<file path="config.mk">
export PLATFORM = ihp-sg13g2
export DESIGN_NAME = sink_fsm
export DESIGN_NICKNAME = d
export VERILOG_FILES = /design/src/rtl/ttni_flit_pkg.sv /design/src/rtl/sink_fsm_flit_type_decode.sv /design/src/rtl/sink_fsm.sv
export SDC_FILE = /design/constraint.sdc
export NUM_CORES = 1
export LEC_CHECK = 0
export BUFFER_PORTS_ARGS = -buffer_cell sg13g2_buf_2
export CORE_MARGIN = 20
export CORE_UTILIZATION = 30
export CTS_BUF_LIST = sg13g2_buf_8
export DETAILED_ROUTE_END_ITERATION = 7
export SETUP_SLACK_MARGIN = 0.02
export SYNTH_ARGS = -nofsm -noshare
export SYNTH_HDL_FRONTEND = slang
export SYNTH_SLANG_ARGS = --single-unit
</file>
<file path="constraint.sdc">
create_clock -name clk -period 1.8 [get_ports clk]
set_clock_uncertainty 0.2 [all_clocks]
set_input_delay 0.27 -clock clk [delete_from_list [all_inputs] [get_ports clk]]
set_output_delay 0.27 -clock clk [all_outputs]
set_load 0.01 [all_outputs]
</file>
<file path="src/rtl/ttni_flit_pkg.sv">
// Shared flit encoding, header field widths and sink state set for the TTNI gateway.
package ttni_flit_pkg;

   localparam int TRAFFIC_ID_W = 4;
   localparam int OPCODE_W     = 28;
   localparam int DEST_PORT_W  = 8;
   localparam int GTB_W        = 32;
   localparam int LEN_W        = 11;
   localparam int CSR_LEN      = 40;

   typedef enum logic [1:0] {
      BODY = 2'b00,
      HEAD = 2'b01,
      TAIL = 2'b10,
      RSVD = 2'b11
   } flit_type_e;

   typedef enum logic [2:0] {
      IDLE,
      PORT,
      TIME,
      PAYLD,
      HOLD
   } sink_state_e;

endpackage

</file>
<file path="src/rtl/sink_fsm_flit_type_decode.sv">
// Splits a {type,data} flit into one-hot type flags and the data word.
module flit_type_decode
   import ttni_flit_pkg::*;
#(
   parameter int DW = 32,
   parameter int TW = 2,
   parameter int FW = 34
) (
   input  logic [FW-1:0] flit,
   output logic          is_head,
   output logic          is_body,
   output logic          is_tail,
   output logic          is_rsvd,
   output logic [DW-1:0] data
);

   flit_type_e ftype;

   always_comb begin
      ftype   = flit_type_e'(flit[FW-1 -: TW]);
      data    = flit[DW-1:0];
      is_head = (ftype == HEAD);
      is_body = (ftype == BODY);
      is_tail = (ftype == TAIL);
      is_rsvd = (ftype == RSVD);
   end

endmodule

</file>
<file path="src/rtl/sink_fsm.sv">
// Destination-side TTNI sink: decodes the flit stream, writes payload after the CSR region
// and presents a message descriptor. Optional length check: define SINK_LEN_CHECK_EN.
//
// state | meaning
// IDLE  | waiting for a header flit
// PORT  | header taken, next body flit carries dest_port_id
// TIME  | dest taken, next body flit carries the GTB timestamp
// PAYLD | writing payload words until the tail
// HOLD  | descriptor valid, waiting for msg_ack
module sink_fsm
   import ttni_flit_pkg::*;
#(
   parameter int FLIT_DATA_WIDTH = 32,
   parameter int FLIT_TYPE_WIDTH = 2,
   parameter int FLIT_WIDTH      = FLIT_DATA_WIDTH + FLIT_TYPE_WIDTH,
   parameter int VCHANNELS       = 1,
   parameter int MSG_LEN         = 1024,
   parameter int BASE_ADDR       = CSR_LEN,
   parameter int ADDR_W          = 11
) (
   input  logic                    clk,
   input  logic                    rst_sink_n,
   input  logic [FLIT_WIDTH-1:0]   flit_in,
   input  logic [VCHANNELS-1:0]    valid_in,
   output logic [VCHANNELS-1:0]    ready_out,
   output logic                    wr_en,
   output logic [ADDR_W-1:0]       wr_addr,
   output logic [31:0]             wr_data,
   output logic                    msg_valid,
   input  logic                    msg_ack,
   output logic [TRAFFIC_ID_W-1:0] rx_traffic_id,
   output logic [OPCODE_W-1:0]     rx_routing_opcode,
   output logic [DEST_PORT_W-1:0]  rx_dest_port_id,
   output logic [GTB_W-1:0]        rx_gtb,
   output logic [LEN_W-1:0]        rx_payload_len,
   input  logic [9:0]              exp_msglen,
   output logic                    err_proto,
   output logic                    err_ovf,
   output logic                    err_len
);

   logic                       f_head, f_body, f_tail, f_rsvd;
   logic [FLIT_DATA_WIDTH-1:0] f_data;

   flit_type_decode #(
      .DW (FLIT_DATA_WIDTH),
      .TW (FLIT_TYPE_WIDTH),
      .FW (FLIT_WIDTH)
   ) u_decode (
      .flit    (flit_in),
      .is_head (f_head),
      .is_body (f_body),
      .is_tail (f_tail),
      .is_rsvd (f_rsvd),
      .data    (f_data)
   );

   sink_state_e             state_q, state_d;
   logic                    ready_q, ready_d;
   logic                    wr_en_q, wr_en_d;
   logic [ADDR_W-1:0]       wr_addr_q, wr_addr_d;
   logic [31:0]             wr_data_q, wr_data_d;
   logic                    msg_valid_q, msg_valid_d;
   logic [TRAFFIC_ID_W-1:0] tid_q, tid_d;
   logic [OPCODE_W-1:0]     opc_q, opc_d;
   logic [DEST_PORT_W-1:0]  dest_q, dest_d;
   logic [GTB_W-1:0]        gtb_q, gtb_d;
   logic [LEN_W-1:0]        cnt_q, cnt_d;
   logic                    proto_q, proto_d;
   logic                    ovf_q, ovf_d;
   logic                    acc, load_hdr, do_write;
`ifdef SINK_LEN_CHECK_EN
   logic [9:0]              exp_q, exp_d;
   logic                    len_q, len_d;
`else
   logic                    unused_exp;
   assign unused_exp = ^exp_msglen;
`endif

   // ready is a flop of "next state != HOLD", so it never depends on valid_in
   assign acc = valid_in[0] && ready_q;

   always_comb begin
      state_d   = state_q;
      wr_en_d   = 1'b0;
      wr_addr_d = wr_addr_q;
      wr_data_d = wr_data_q;
      tid_d     = tid_q;
      opc_d     = opc_q;
      dest_d    = dest_q;
      gtb_d     = gtb_q;
      cnt_d     = cnt_q;
      proto_d   = 1'b0;
      ovf_d     = ovf_q;
      load_hdr  = 1'b0;
      do_write  = 1'b0;
`ifdef SINK_LEN_CHECK_EN
      exp_d     = exp_q;
`endif

      case (state_q)
         IDLE: begin
            if (acc) begin
               if (f_head) load_hdr = 1'b1;
               else        proto_d  = 1'b1;
            end
         end
         PORT: begin
            if (acc) begin
               if (f_head) begin
                  load_hdr = 1'b1;
                  proto_d  = 1'b1;
               end else if (f_body) begin
                  dest_d  = f_data[DEST_PORT_W-1:0];
                  state_d = TIME;
               end else if (f_tail) begin
                  proto_d = 1'b1;
                  state_d = IDLE;
               end else begin
                  proto_d = 1'b1;
               end
            end
         end
         TIME: begin
            if (acc) begin
               if (f_head) begin
                  load_hdr = 1'b1;
                  proto_d  = 1'b1;
               end else if (f_body) begin
                  gtb_d   = f_data[GTB_W-1:0];
                  state_d = PAYLD;
               end else if (f_tail) begin
                  proto_d = 1'b1;
                  state_d = IDLE;
               end else begin
                  proto_d = 1'b1;
               end
            end
         end
         PAYLD: begin
            if (acc) begin
               if (f_head) begin
                  load_hdr = 1'b1;
                  proto_d  = 1'b1;
               end else if (f_body) begin
                  do_write = 1'b1;
               end else if (f_tail) begin
                  do_write = 1'b1;
                  state_d  = HOLD;
               end else begin
                  proto_d = 1'b1;
               end
            end
         end
         HOLD: begin
            if (msg_ack) state_d = IDLE;
         end
         default: state_d = IDLE;
      endcase

      if (load_hdr) begin
         tid_d   = f_data[31:28];
         opc_d   = f_data[OPCODE_W-1:0];
         cnt_d   = '0;
         ovf_d   = 1'b0;
         state_d = PORT;
`ifdef SINK_LEN_CHECK_EN
         exp_d   = exp_msglen;
`endif
      end

      // once the count saturates, extra words are dropped rather than wrapping
      if (do_write) begin
         if (cnt_q < LEN_W'(MSG_LEN)) begin
            wr_en_d   = 1'b1;
            wr_addr_d = ADDR_W'(BASE_ADDR) + ADDR_W'(cnt_q);
            wr_data_d = f_data[31:0];
            cnt_d     = cnt_q + LEN_W'(1);
         end else begin
            ovf_d = 1'b1;
         end
      end

      msg_valid_d = (state_d == HOLD);
      ready_d     = (state_d != HOLD);

`ifdef SINK_LEN_CHECK_EN
      if (state_d == HOLD && state_q != HOLD)
         len_d = (cnt_d != (LEN_W'(exp_q) + LEN_W'(1)));
      else if (state_d != HOLD)
         len_d = 1'b0;
      else
         len_d = len_q;
`endif
   end

   always_ff @(posedge clk or negedge rst_sink_n) begin
      if (!rst_sink_n) begin
         state_q     <= IDLE;
         ready_q     <= 1'b0;
         wr_en_q     <= 1'b0;
         wr_addr_q   <= '0;
         wr_data_q   <= '0;
         msg_valid_q <= 1'b0;
         tid_q       <= '0;
         opc_q       <= '0;
         dest_q      <= '0;
         gtb_q       <= '0;
         cnt_q       <= '0;
         proto_q     <= 1'b0;
         ovf_q       <= 1'b0;
`ifdef SINK_LEN_CHECK_EN
         exp_q       <= '0;
         len_q       <= 1'b0;
`endif
      end else begin
         state_q     <= state_d;
         ready_q     <= ready_d;
         wr_en_q     <= wr_en_d;
         wr_addr_q   <= wr_addr_d;
         wr_data_q   <= wr_data_d;
         msg_valid_q <= msg_valid_d;
         tid_q       <= tid_d;
         opc_q       <= opc_d;
         dest_q      <= dest_d;
         gtb_q       <= gtb_d;
         cnt_q       <= cnt_d;
         proto_q     <= proto_d;
         ovf_q       <= ovf_d;
`ifdef SINK_LEN_CHECK_EN
         exp_q       <= exp_d;
         len_q       <= len_d;
`endif
      end
   end

   always_comb begin
      ready_out    = '0;
      ready_out[0] = ready_q;
   end

   assign wr_en             = wr_en_q;
   assign wr_addr           = wr_addr_q;
   assign wr_data           = wr_data_q;
   assign msg_valid         = msg_valid_q;
   assign rx_traffic_id     = tid_q;
   assign rx_routing_opcode = opc_q;
   assign rx_dest_port_id   = dest_q;
   assign rx_gtb            = gtb_q;
   assign rx_payload_len    = cnt_q;
   assign err_proto         = proto_q;
   assign err_ovf           = ovf_q;
`ifdef SINK_LEN_CHECK_EN
   assign err_len           = len_q;
`else
   assign err_len           = 1'b0;
`endif

endmodule

</file>
; After elaboration in Yosys (flattened, before gate mapping)
; Cells that the tools add are included.
[word_totals]
reg_bits = 134
output_inout_bits = 132
[classes]
add_sub_neg = 2
n_lt_le_gt_ge = 1
n_eq_ne = 8
mux = 40
bitwise = 1
reduce_logical = 8
[op_table]
columns = operator, n
row1 = 2-to-1 mux 3 bit, 13
row2 = 2-to-1 mux 11 bit, 3
row3 = 2-to-1 mux 1 bit, 22
row4 = case mux 3 bit (5 select lines), 1
row5 = adder 11 x 1 -> 11 bit (second input constant), 1
row6 = adder 6 x 11 -> 11 bit (first input constant), 1
row7 = less-than comparator 11 bit (second input constant), 1
row8 = AND reduction 4 bit, 2
row9 = equality test 3 x 2 -> 1 bit (second input constant), 2
row10 = equality test 3 bit (second input constant), 2
row11 = OR reduction 4 bit, 1
row12 = equality test 3 x 1 -> 1 bit (second input constant), 1
row13 = logical NOT 3 bit, 1
row14 = inequality test 3 bit (second input constant), 1
row15 = case mux 1 bit (3 select lines), 1
row16 = equality test 2 x 1 -> 1 bit (second input constant), 1
row17 = equality test 2 bit (second input constant), 1
row18 = logical NOT 2 bit, 1
row19 = AND reduction 2 bit, 1
row20 = OR reduction 2 bit, 1
row21 = logical AND 1 bit, 1
row22 = inverter 1 bit, 1

; Depth between registers and ports, before layout
; Gate-level depths: netlist of run 1.
[depth]
word_depth = 8
depth_mapped = 8

; By module
; A second synthesis of run 1 with hierarchy kept.
[hier_totals]
cells_unflattened = 404
hier_area_um2 = 10024.5
[by_module_without_submodules]
columns = module, instances, cells_each, area_each_um2, seq_area_each_um2
row1 = sink_fsm, 1, 368, 9757.8, 6515.5
row2 = flit_type_decode, 1, 36, 266.7, 0.0

; Worst setup path after synthesis of run 1
; OpenSTA, ideal clock, no wires.
[synth_path]
path_kind = input port to flip-flop
start = in flit_in[33]
end = reg gtb_q[10] (netlist: rx_gtb[10])
setup_ns = 0.122
arrival_time_ns = 1.073
required_time_ns = 1.478
path_slack_ns = 0.406
stages = 4
n_path_buf = 1
path_cell_list = nand3b_1 nor4_2 buf_8 mux2_1
[synth_via]
elab_chain_len = 3
word_cells_on_any_way = 4
[synth_rtl]
columns = element, line
row1 = from (decl), sink_fsm.sv:23  ; input logic [FLIT_WIDTH-1:0] flit_in,
row2 = equality test 2 x 1 -> 1 bit, sink_fsm_flit_type_decode.sv:22  ; is_head = (ftype == HEAD);
row3 = inverter 1 bit (no line), --
row4 = AND reduction 4 bit (no line) (*), --
row5 = to (signal assigned), sink_fsm.sv:226  ; gtb_q <= gtb_d;
row6 = to (decl), sink_fsm.sv:67  ; logic [GTB_W-1:0] gtb_q, gtb_d;
; Every way passes the cells marked *; elsewhere a longest branch is shown, timed or not.
; A chain may end at the register's enable or synchronous reset.

==> impl_results.md, run 1 <==
* Vias in the first global route at 4103
* Initial antenna violation count at 0
* Post-synth top area share at 66.6%
* Ant diodes at 0
* # setup viols final at 0
* Worst-skew pair later-pin latency at 0.30 ns
* Final hold vios at 0
* Ys flop type: dfrbpq_1
* Slew margin rel. at 85.8%
* Post-CTS setup buffer count at 0
* Sequential share of the synthesized area at 66.6%
* FP Rows at 47
* CP required at 1.78 ns
* RSZ-0062 raised after global routing: false
* Clock-pin slew on the worst setup and hold paths at 0.03 ns
* Die area at 48700 µm²
* Port-buffer cells at 168
* Worst path bufs/invs at 1
* Wire length on Metal3 at 9.55 mm
* Starting Density at 30.5%
* Drc violations at 0
* Pin count of the biggest net entering global routing at 17
* TritonCTS clock tree: built
* DR iter-0 viols at 156
* Metal4 wire length at 136 µm
* Status: complete, but fails checks
* Setup TNS at 0 ns
* Worst hold stages at 3
* Pre-antenna DRT Iters at 4
* First-pass GRT wire length at 32.7 mm
* CP endpoint kind: register
* Leak Pwr at 1290 nW
* Final period utilization at 81.8%
* #FFs+latches synth at 133
* Tap Cells at 0
* Pins Over Slew Limit at 0
* Hold Path Class: in2reg
* Reg2reg start: msg_valid
* Clock Sinks at 133
* Hold buffers post-CTS at 32
* Share of post-route cells with drive strength above 1 at 35.8%
* Post-cts sizing count at 0
* DR vias at 3798
* Post-Synthesis Cells at 365
* Failing checks: max-fanout violations
* Total power per unit cell area at 781 nW/µm²
* Synth area leaders: dfrbpq_1, mux2_1, buf_8
* Core Area at 32100 µm²
* Max-fanout violation count at 1
* Area leader, netlist: dfrbpq_1
* CP Max Fanout at 7
* Routability congestion estimate at 0.548
* Crit path largest cell delay at 0.27 ns
* Wl on Metal2 at 12.4 mm
* Post-Place Cell Area at 11500 µm²
* Total Routing Usage GR at 6.04%
* Die Wd at 221 µm
* Post-DRT Antenna Nets at 0
* Max-cap violation count at 0
* Yosys warns at 1
* Vias per inst at 5.84
* Crit path cell chain: nand3b_1, buf_1, nor4_1, nand3_1, mux2_1
* Detailed Place HPWL at 16.6 mm
* DR WL/cell at 33.9 µm
* Crit-path leading delay family: simple AND/OR/NAND/NOR gates
* Cells on worst reg2reg path at 5
* F_max at 679 MHz
* Top Ports at 180
* Worst Hold End: state_q[0]
* Minimum clock period at 1.47 ns
* Hold Startpoint: flit_in[32]
* Cell variety after synth at 30
* Max VDD drop at 0.00592 V
* Total CTS buffers at 49
* Critical path class: reg2reg
* Root Buffer: buf_8
* Grt ovf at 0
* Post-route cell area at 13200 µm²
* Worst reg2reg endpoint: rx_payload_len[5]
* Critical Path AT at 1.46 ns
* Synth-to-Final Area Change at 34.6%
* Nets at 695
* Syn Std Cell Area at 9790 µm²
* Worst-Margin Slew at 0.357 ns
* Syn_nets at 413
* Die H at 221 µm
* Final wirelength at 22.1 mm
* Mapped Avg Cell Area at 26.8 µm²
* H-Tree Depth at 5
* CP Launch Type: register
* R2r setup slk at 0.33 ns
* CTS Buffer Depth at 3
* Slowest CP cell: nor4_1
-- area by class of cell --
type                       instances  area [µm²]
tie                                1        7.26
clock inverter                     5        27.2
sequential                       133        6520
multi-input combinational        201        2920
inverter                          11        65.3
fill                            1868       18900
clock buffer                      49        1160
timing repair buffer             250        2480
-- power by group --
part           switching (mW)  total, mW  internal [mW]
logic                   0.747       1.72          0.974
clock network           0.969       2.97           1.99
registers               0.337       5.61           5.27
-- stage by stage --
stage / std cells / utilization, % / hold slack, ns / total power, mW / setup WS [ns]
floorplan: 365 / - / 0.0872 / 6.30 / 0.406
finish: 650 / 41.1 / 0.0288 / 10.3 / 0.328
global route: 650 / 41.1 / 0.0225 / 10.7 / 0.227
detailed placement: 564 / 35.8 / 0.0750 / 7.34 / 0.138
CTS: 650 / 41.1 / 0.00992 / 10.4 / 0.299
global placement: 564 / 35.8 / 0.0731 / 7.29 / 0.162
-- worst min-delay path: stages --
cell and delay, ns:
buf_2 0.11, o21ai_1 0.06, a21oi_1 0.06
-- kinds of logic after synthesis --
| family | count (synthesis) | synth area share (%) |
|---|---|---|
| buffers and inverters | 30 | 3.54 |
| AND/OR/NAND/NOR | 58 | 5.45 |
| AO/OA/AOI/OAI | 23 | 2.44 |
| XOR/XNOR | 8 | 1.19 |
| other | 1 | 0.0741 |
| multiplexers | 112 | 20.8 |
| flip-flops | 133 | 66.6 |
-- cells in the final DEF, fill, tap and decap left out --
cell / count
buf_2: 175
dfrbpq_1: 133
mux2_1: 112
buf_8: 51
buf_1: 37
dlygate4sd3_1: 32
nor2_1: 16
inv_1: 15
nand2_1: 11
o21ai_1: 10
nand3_1: 8
xnor2_1: 7
a21o_1: 5
nand2b_1: 4
a22oi_1: 4
nand3b_1: 4
buf_4: 4
a21oi_1: 3
nor4_1: 3
and2_1: 2
nand4_1: 2
or2_1: 2
nor4_2: 2
or3_1: 1
inv_4: 1
nor3_1: 1
nor2b_1: 1
a221oi_1: 1
and3_1: 1
xor2_1: 1
tielo: 1
-- how the worst max path moves through the flow --
stage                 from                end  slack (ns)  cells after the start
2_1_floorplan  flit_in[33]         rx_gtb[10]        0.41                      4
4_1_cts          ready_out         rx_gtb[18]        0.30                      5
3_3_place_gp   flit_in[33]         rx_gtb[18]        0.16                      6
5_1_grt          ready_out         rx_gtb[18]        0.23                      5
6_report         msg_valid  rx_payload_len[5]        0.33                      5
3_5_place_dp   flit_in[33]         rx_gtb[18]        0.14                      6
-- synth_stat cells (2+ instances only) --
cell and count:
xnor2_1 7, and2_1 2, a21oi_1 3, inv_1 10, o21ai_1 10, or2_1 2
buf_1 7, nand2_1 11, nor4_1 3, nand3_1 8, nand3b_1 4, mux2_1 112
nand4_1 2, nor2_1 16, a21o_1 5, buf_8 8, dfrbpq_1 133, buf_2 3
nor4_2 2, a22oi_1 4, nand2b_1 4
-- metal layers --
| metal | GRT usage (%) | vias up | part of all wire, % |
|---|---|---|---|
| Metal1 | - | 1958 | - |
| Metal2 | 15.5 | 1812 | 56 |
| Metal3 | 9.31 | 26 | 43 |
| Metal4 | 0 | 2 | 0.62 |
| Metal5 | 0 | - | 0.023 |
-- registers in the layout, summed over array words and instances (netlist names) --
name               cells
wr_data               32
rx_dest_port_id        8
wr_addr               11
rx_gtb                32
err_ovf                1
rx_payload_len        11
err_proto              1
state_q                2
ready_out              1
rx_traffic_id          4
msg_valid              1
rx_routing_opcode     28
wr_en                  1
Power figures use the tool's default switching activity.
==> inputs of run 2 (changes only) <==
ABC_AREA = 1   (was default)
clock period = 1.24 ns   (was 1.8 ns; I/O delays follow)
==> impl_results.md, run 2 <==
* Status: complete, but fails checks
* Failing checks: max-fanout violations, negative setup slack
* H-Tree Depth at 5
* Clock-pin slew on the worst setup and hold paths at 0.02 ns
* Wl on Metal2 at 13.0 mm
* Post-synth top cells: dfrbpq_1, nand2_1, o21ai_1
* Die Wd at 219 µm
* Worst-skew pair later-pin latency at 0.30 ns
* Starting Density at 31.0%
* Critical path class: reg2reg
* First-pass GRT wire length at 36.5 mm
* Sequential share of the synthesized area at 67.6%
* Routability congestion estimate at 0.569
* CTS Buffer Depth at 3
* Switch share at 21.5%
* Drc violations at 0
* Clock Sinks at 133
* Sequential Power Share at 53.2%
* Worst reg2reg endpoint: rx_gtb[6]
* DR WL/cell at 27.1 µm
* Final worst slack at -0.0566 ns
* Root Buffer: buf_8
* Sw Pwr at 3.22 mW
* CP Launch Type: register
* Metal4 wire length at 160 µm
* Tap Cells at 0
* Ant diodes at 0
* Gate power share at 17.9%
* Vias in the first global route at 5080
* DR iter-0 viols at 164
* CP endpoint kind: register
* FP Rows at 46
* Wire length on Metal3 at 11.1 mm
* Cell Int Power at 11.8 mW
* Port-buffer cells at 168
* Top-count cell post-synth: dfrbpq_1
* Pins Over Slew Limit at 0
* Final hold vios at 0
* Synth-to-Final Area Change at 59.2%
* Post-DRT Antenna Nets at 0
* Total Routing Usage GR at 6.71%
* Synth area leaders: dfrbpq_1, o21ai_1, nand2_1
* Die H at 219 µm
* Most frequent cells in the layout: buf_2, dfrbpq_1, o21ai_1, nand2_1, buf_8
* Post-synth top area share at 67.6%
* Top Ports at 180
* Nets at 938
* Syn_nets at 574
* R2r setup slk at -0.06 ns
* Worst-Margin Slew at 0.233 ns
* Leak Pwr at 1130 nW
* Share of post-route cells with drive strength above 1 at 42.2%
* Core Area at 31100 µm²
* Syn Std Cell Area at 9640 µm²
* CP Max Fanout at 8
* Most common cell after layout, fill and taps aside: buf_2
* # setup viols final at 61
* Vias per inst at 5.26
* Max VDD drop at 0.0333 V
* Ys flop type: dfrbpq_1
* Total CTS buffers at 49
* Clk network pwr share at 28.9%
* Minimum clock period at 1.30 ns
* Reg2reg start: ready_out
* Critical Path AT at 1.27 ns
* Cells on worst reg2reg path at 8
* Die area at 48100 µm²
* F_max at 771 MHz
* Max-fanout violation count at 1
* Initial antenna violation count at 0
* Final wirelength at 24.3 mm
* Area leader, netlist: dfrbpq_1
* Post-Synthesis Cells at 526
* Total power per unit cell area at 976 nW/µm²
* Max-cap violation count at 0
* Pin count of the biggest net entering global routing at 17
* Mapped Avg Cell Area at 18.3 µm²
* Cells after DPL at 783
* Layout Cells excl Fill at 894
* DR vias at 4699
* TritonCTS clock tree: built
* #FFs+latches synth at 133
* Grt ovf at 0
* Pre-CTS setup slack at -0.410 ns
* Pre-antenna DRT Iters at 4
* Detailed Place HPWL at 17.7 mm
* CP required at 1.21 ns
* Cell variety after synth at 23
* RSZ-0062 raised after global routing: true
* Slew margin rel. at 90.7%
* Hold Path Class: in2async
* Yosys warns at 1
* Final period utilization at 105%
* CP Launch Point: ready_out
run 2: worst max path at each step:
stage                              endpoint  cells past startpoint
after global routing            wr_addr[10]                     12
after floorplan           rx_payload_len[9]                      7
after CTS                 rx_payload_len[9]                      9
after global placement            rx_gtb[5]                      9
after detailed placement         wr_data[1]                     12
final                             rx_gtb[6]                      8
run 2: critical path: stages, from the launching register on:
cell,delay [ns]
dfrbpq_2,0.18
nand3_1,0.12
buf_2,0.13
nor2_2,0.07
nand2_2,0.10
buf_16,0.12
buf_2,0.09
buf_8,0.08
o21ai_1,0.07
run 2: final cells by class:
| type | instances | area (µm²) |
|---|---|---|
| clock inverter | 6 | 32.7 |
| multi-input combinational | 308 | 2900 |
| sequential | 133 | 6520 |
| timing repair buffer | 339 | 4380 |
| clock buffer | 49 | 1160 |
| inverter | 58 | 363 |
| tie | 1 | 7.26 |
| fill | 1730 | 15800 |
run 2: through the flow:
step / power, mW / hold slack [ns] / area [µm²] / util [%] / setup TNS, ns
3_3_place_gp: 10.4 / 0.0766 / 12500 / 40.1 / -12.01
5_1_grt: 15.6 / 0.0431 / 15400 / 49.3 / -8.69
6_report: 15.0 / 0.0538 / 15400 / 49.3 / -1.60
2_1_floorplan: 8.96 / 0.0807 / 10000 / - / -0.721
4_1_cts: 15.0 / 0.0243 / 14800 / 47.7 / -0.515
3_5_place_dp: 10.5 / 0.0798 / 12500 / 40.2 / -16.74
run 2: logic make-up (layout without fill, tap and decap cells):
group           Yosys count  in the layout  share of synthesized area (%)
compound gates          135            135                           12.9
xor+xnor                  1              1                          0.151
buf+inv                  84            452                           5.78
flops                   133            133                           67.6
other cells               1              1                         0.0753
simple gates            172            172                           13.5
run 2: power groups by stage:
stage	Combinational, mW	Clock [mW]	Sequential [mW]
after global routing	2.96	4.59	8.06
final	2.68	4.33	7.96
after global placement	2.43	0	7.96
after detailed placement	2.49	0	7.97
after floorplan	0.799	0	8.16
after CTS	2.67	4.37	7.96
run 2: repair_timing:
action | 4_1_cts | 5_1_grt
hold endpoints to repair | 108 | 0
hold buffers | 35 | 0
gates resized for setup | 56 | 53
setup buffers | 20 | 13
endpoints found under the setup margin | 91 | 126
pin swaps | 11 | 11
run 2: routing by layer:
layer	GRT usage, %	share of wire, %	vias to the layer above
Metal1	-	-	2546
Metal2	16.1	53	2107
Metal3	11.2	46	46
Metal4	0	0.66	0
Metal5	0	0	-
==> inputs of run 3 (changes only) <==
CORE_UTILIZATION = 47   (was 30)
PLACE_DENSITY = 0.79   (was default)
RECOVER_POWER = 25   (was default)
SKIP_CTS_REPAIR_TIMING = 1   (was default)
==> impl_results.md, run 3 (synthesized netlist as in run 2, its figures left out) <==
* Status: complete, but fails checks
* Failing checks: max-fanout violations, negative setup slack
* Clock-pin slew on the worst setup and hold paths at 0.02 ns
* Final worst slack at -0.112 ns
* Max-cap violation count at 0
* Core Area at 20000 µm²
* TritonCTS clock tree: built
* Die H at 183 µm
* Crit-path leading delay family: buffers and inverters
* First-pass GRT wire length at 32.9 mm
* # setup viols final at 120
* Share of post-route cells with drive strength above 1 at 44.1%
* DR WL/cell at 28.5 µm
* Total Routing Usage GR at 8.62%
* Max-fanout violation count at 1
* Detailed Place HPWL at 17.0 mm
* Pre-antenna DRT Iters at 4
* CP endpoint kind: register
* Hold WS at 0.0211 ns
* Critical Path AT at 1.33 ns
* Worst-skew pair later-pin latency at 0.30 ns
* Starting Density at 48.2%
* CP dominant cell by count: nor2_2
* H-Tree Depth at 5
* Clock Sinks at 133
* Post-route cell area at 15300 µm²
* CP required at 1.22 ns
* Top Ports at 180
* Vias per inst at 5.66
* DR vias at 4990
* Root Buffer: buf_8
* Crit path largest cell delay at 0.18 ns
* Final period utilization at 109%
* Total power per unit cell area at 986 nW/µm²
* Layout Cells excl Fill at 882
* CP Launch Type: register
* Final core occ at 76.7%
* Port-buffer cells at 168
* Die Wd at 183 µm
* Hold Path Class: in2reg
* Cells after DPL at 765
* CP Max Fanout at 7
* Leak Pwr at 472 nW
* Routability congestion estimate at 0.600
* Pin count of the biggest net entering global routing at 17
* Vias in the first global route at 4781
* Pins Over Slew Limit at 0
* Minimum clock period at 1.35 ns
* Critical path class: reg2reg
* DR iter-0 viols at 198
* Die area at 33600 µm²
* Total CTS buffers at 49
* Worst path bufs/invs at 6
* Grt ovf at 0
* Slew margin rel. at 90.0%
* Nets at 926
* Synth-to-Final Area Change at 59.1%
* Tap Cells at 0
* Worst-Margin Slew at 0.251 ns
* Initial antenna violation count at 0
* Max VDD drop at 0.00737 V
* Post-Place Cell Area at 12200 µm²
* Slowest CP cell: dfrbpq_2
* Most frequent cells in the layout: buf_2, dfrbpq_1, nand2_1, buf_8, o21ai_1
* F_max at 739 MHz
* Most common cell after layout, fill and taps aside: buf_2
* RSZ-0062 raised after global routing: true
* Drc violations at 0
* Post-DRT Antenna Nets at 0
* Ant diodes at 0
* Final hold vios at 0
* CTS Buffer Depth at 3
* Crit path cell chain: inv_2, nand3_1, nor2_2, inv_2, nor2_2, buf_2, buf_8, inv_8, nor2_2, buf_1, a21oi_2
* Final wirelength at 25.1 mm
* FP Rows at 37
run 3: worst paths after layout:
path | from | endpoint | slack [ns] | cells after the start
min in group asynchronous | rst_sink_n | wr_data[13] | 0.15 | 2
setup / recovery | msg_valid | wr_addr[10] | -0.11 | 11
hold / removal | valid_in | err_proto | 0.02 | 6
hold reg to reg | rx_routing_opcode[13] | rx_routing_opcode[13] | 0.09 | 2
setup reg to reg | msg_valid | wr_addr[10] | -0.11 | 11
max in group asynchronous | rst_sink_n | rx_payload_len[7] | 0.10 | 4
run 3: routing by layer:
layer	wire length [µm]	GRT usage, %	share of wire (%)	up-vias
Metal1	-	-	-	2526
Metal2	14100	21.4	56	2326
Metal3	10300	14.0	41	138
Metal4	748	0.0134	3.0	0
Metal5	0	0	0	-
run 3: cell type report:
cell class              instances  area, µm²
clock buffers                  49       1160
clock inverters                 6       32.7
fillers                       719       4660
inverters                      58        348
multi-input cells             308       2980
flip-flops and latches        133       6520
tie cells                       1       7.26
repair buffers                327       4290
run 3: per-stage QoR:
| step | TNS, ns | setup WS [ns] | total power, mW |
|---|---|---|---|
| finish | -6.50 | -0.112 | 15.1 |
| global route | -13.19 | -0.189 | 15.7 |
| CTS | -5.40 | -0.192 | 14.7 |
| detailed placement | -16.94 | -0.315 | 10.5 |
| global placement | -9.06 | -0.146 | 10.3 |
| floorplan | -0.721 | -0.0385 | 8.96 |
run 3: worst register-to-register path, stage delays in order, from the launching register on:
cell	delay [ns]
dfrbpq_2	0.18
inv_2	0.03
nand3_1	0.11
nor2_2	0.12
inv_2	0.05
nor2_2	0.12
buf_2	0.12
buf_8	0.09
inv_8	0.04
nor2_2	0.06
buf_1	0.09
a21oi_2	0.03
run 3: report_power, final:
part           switching [mW]  total (mW)  internal, mW
Sequential              0.525        8.04          7.52
Combinational            1.42        2.81          1.39
Clock                    1.38        4.28          2.90
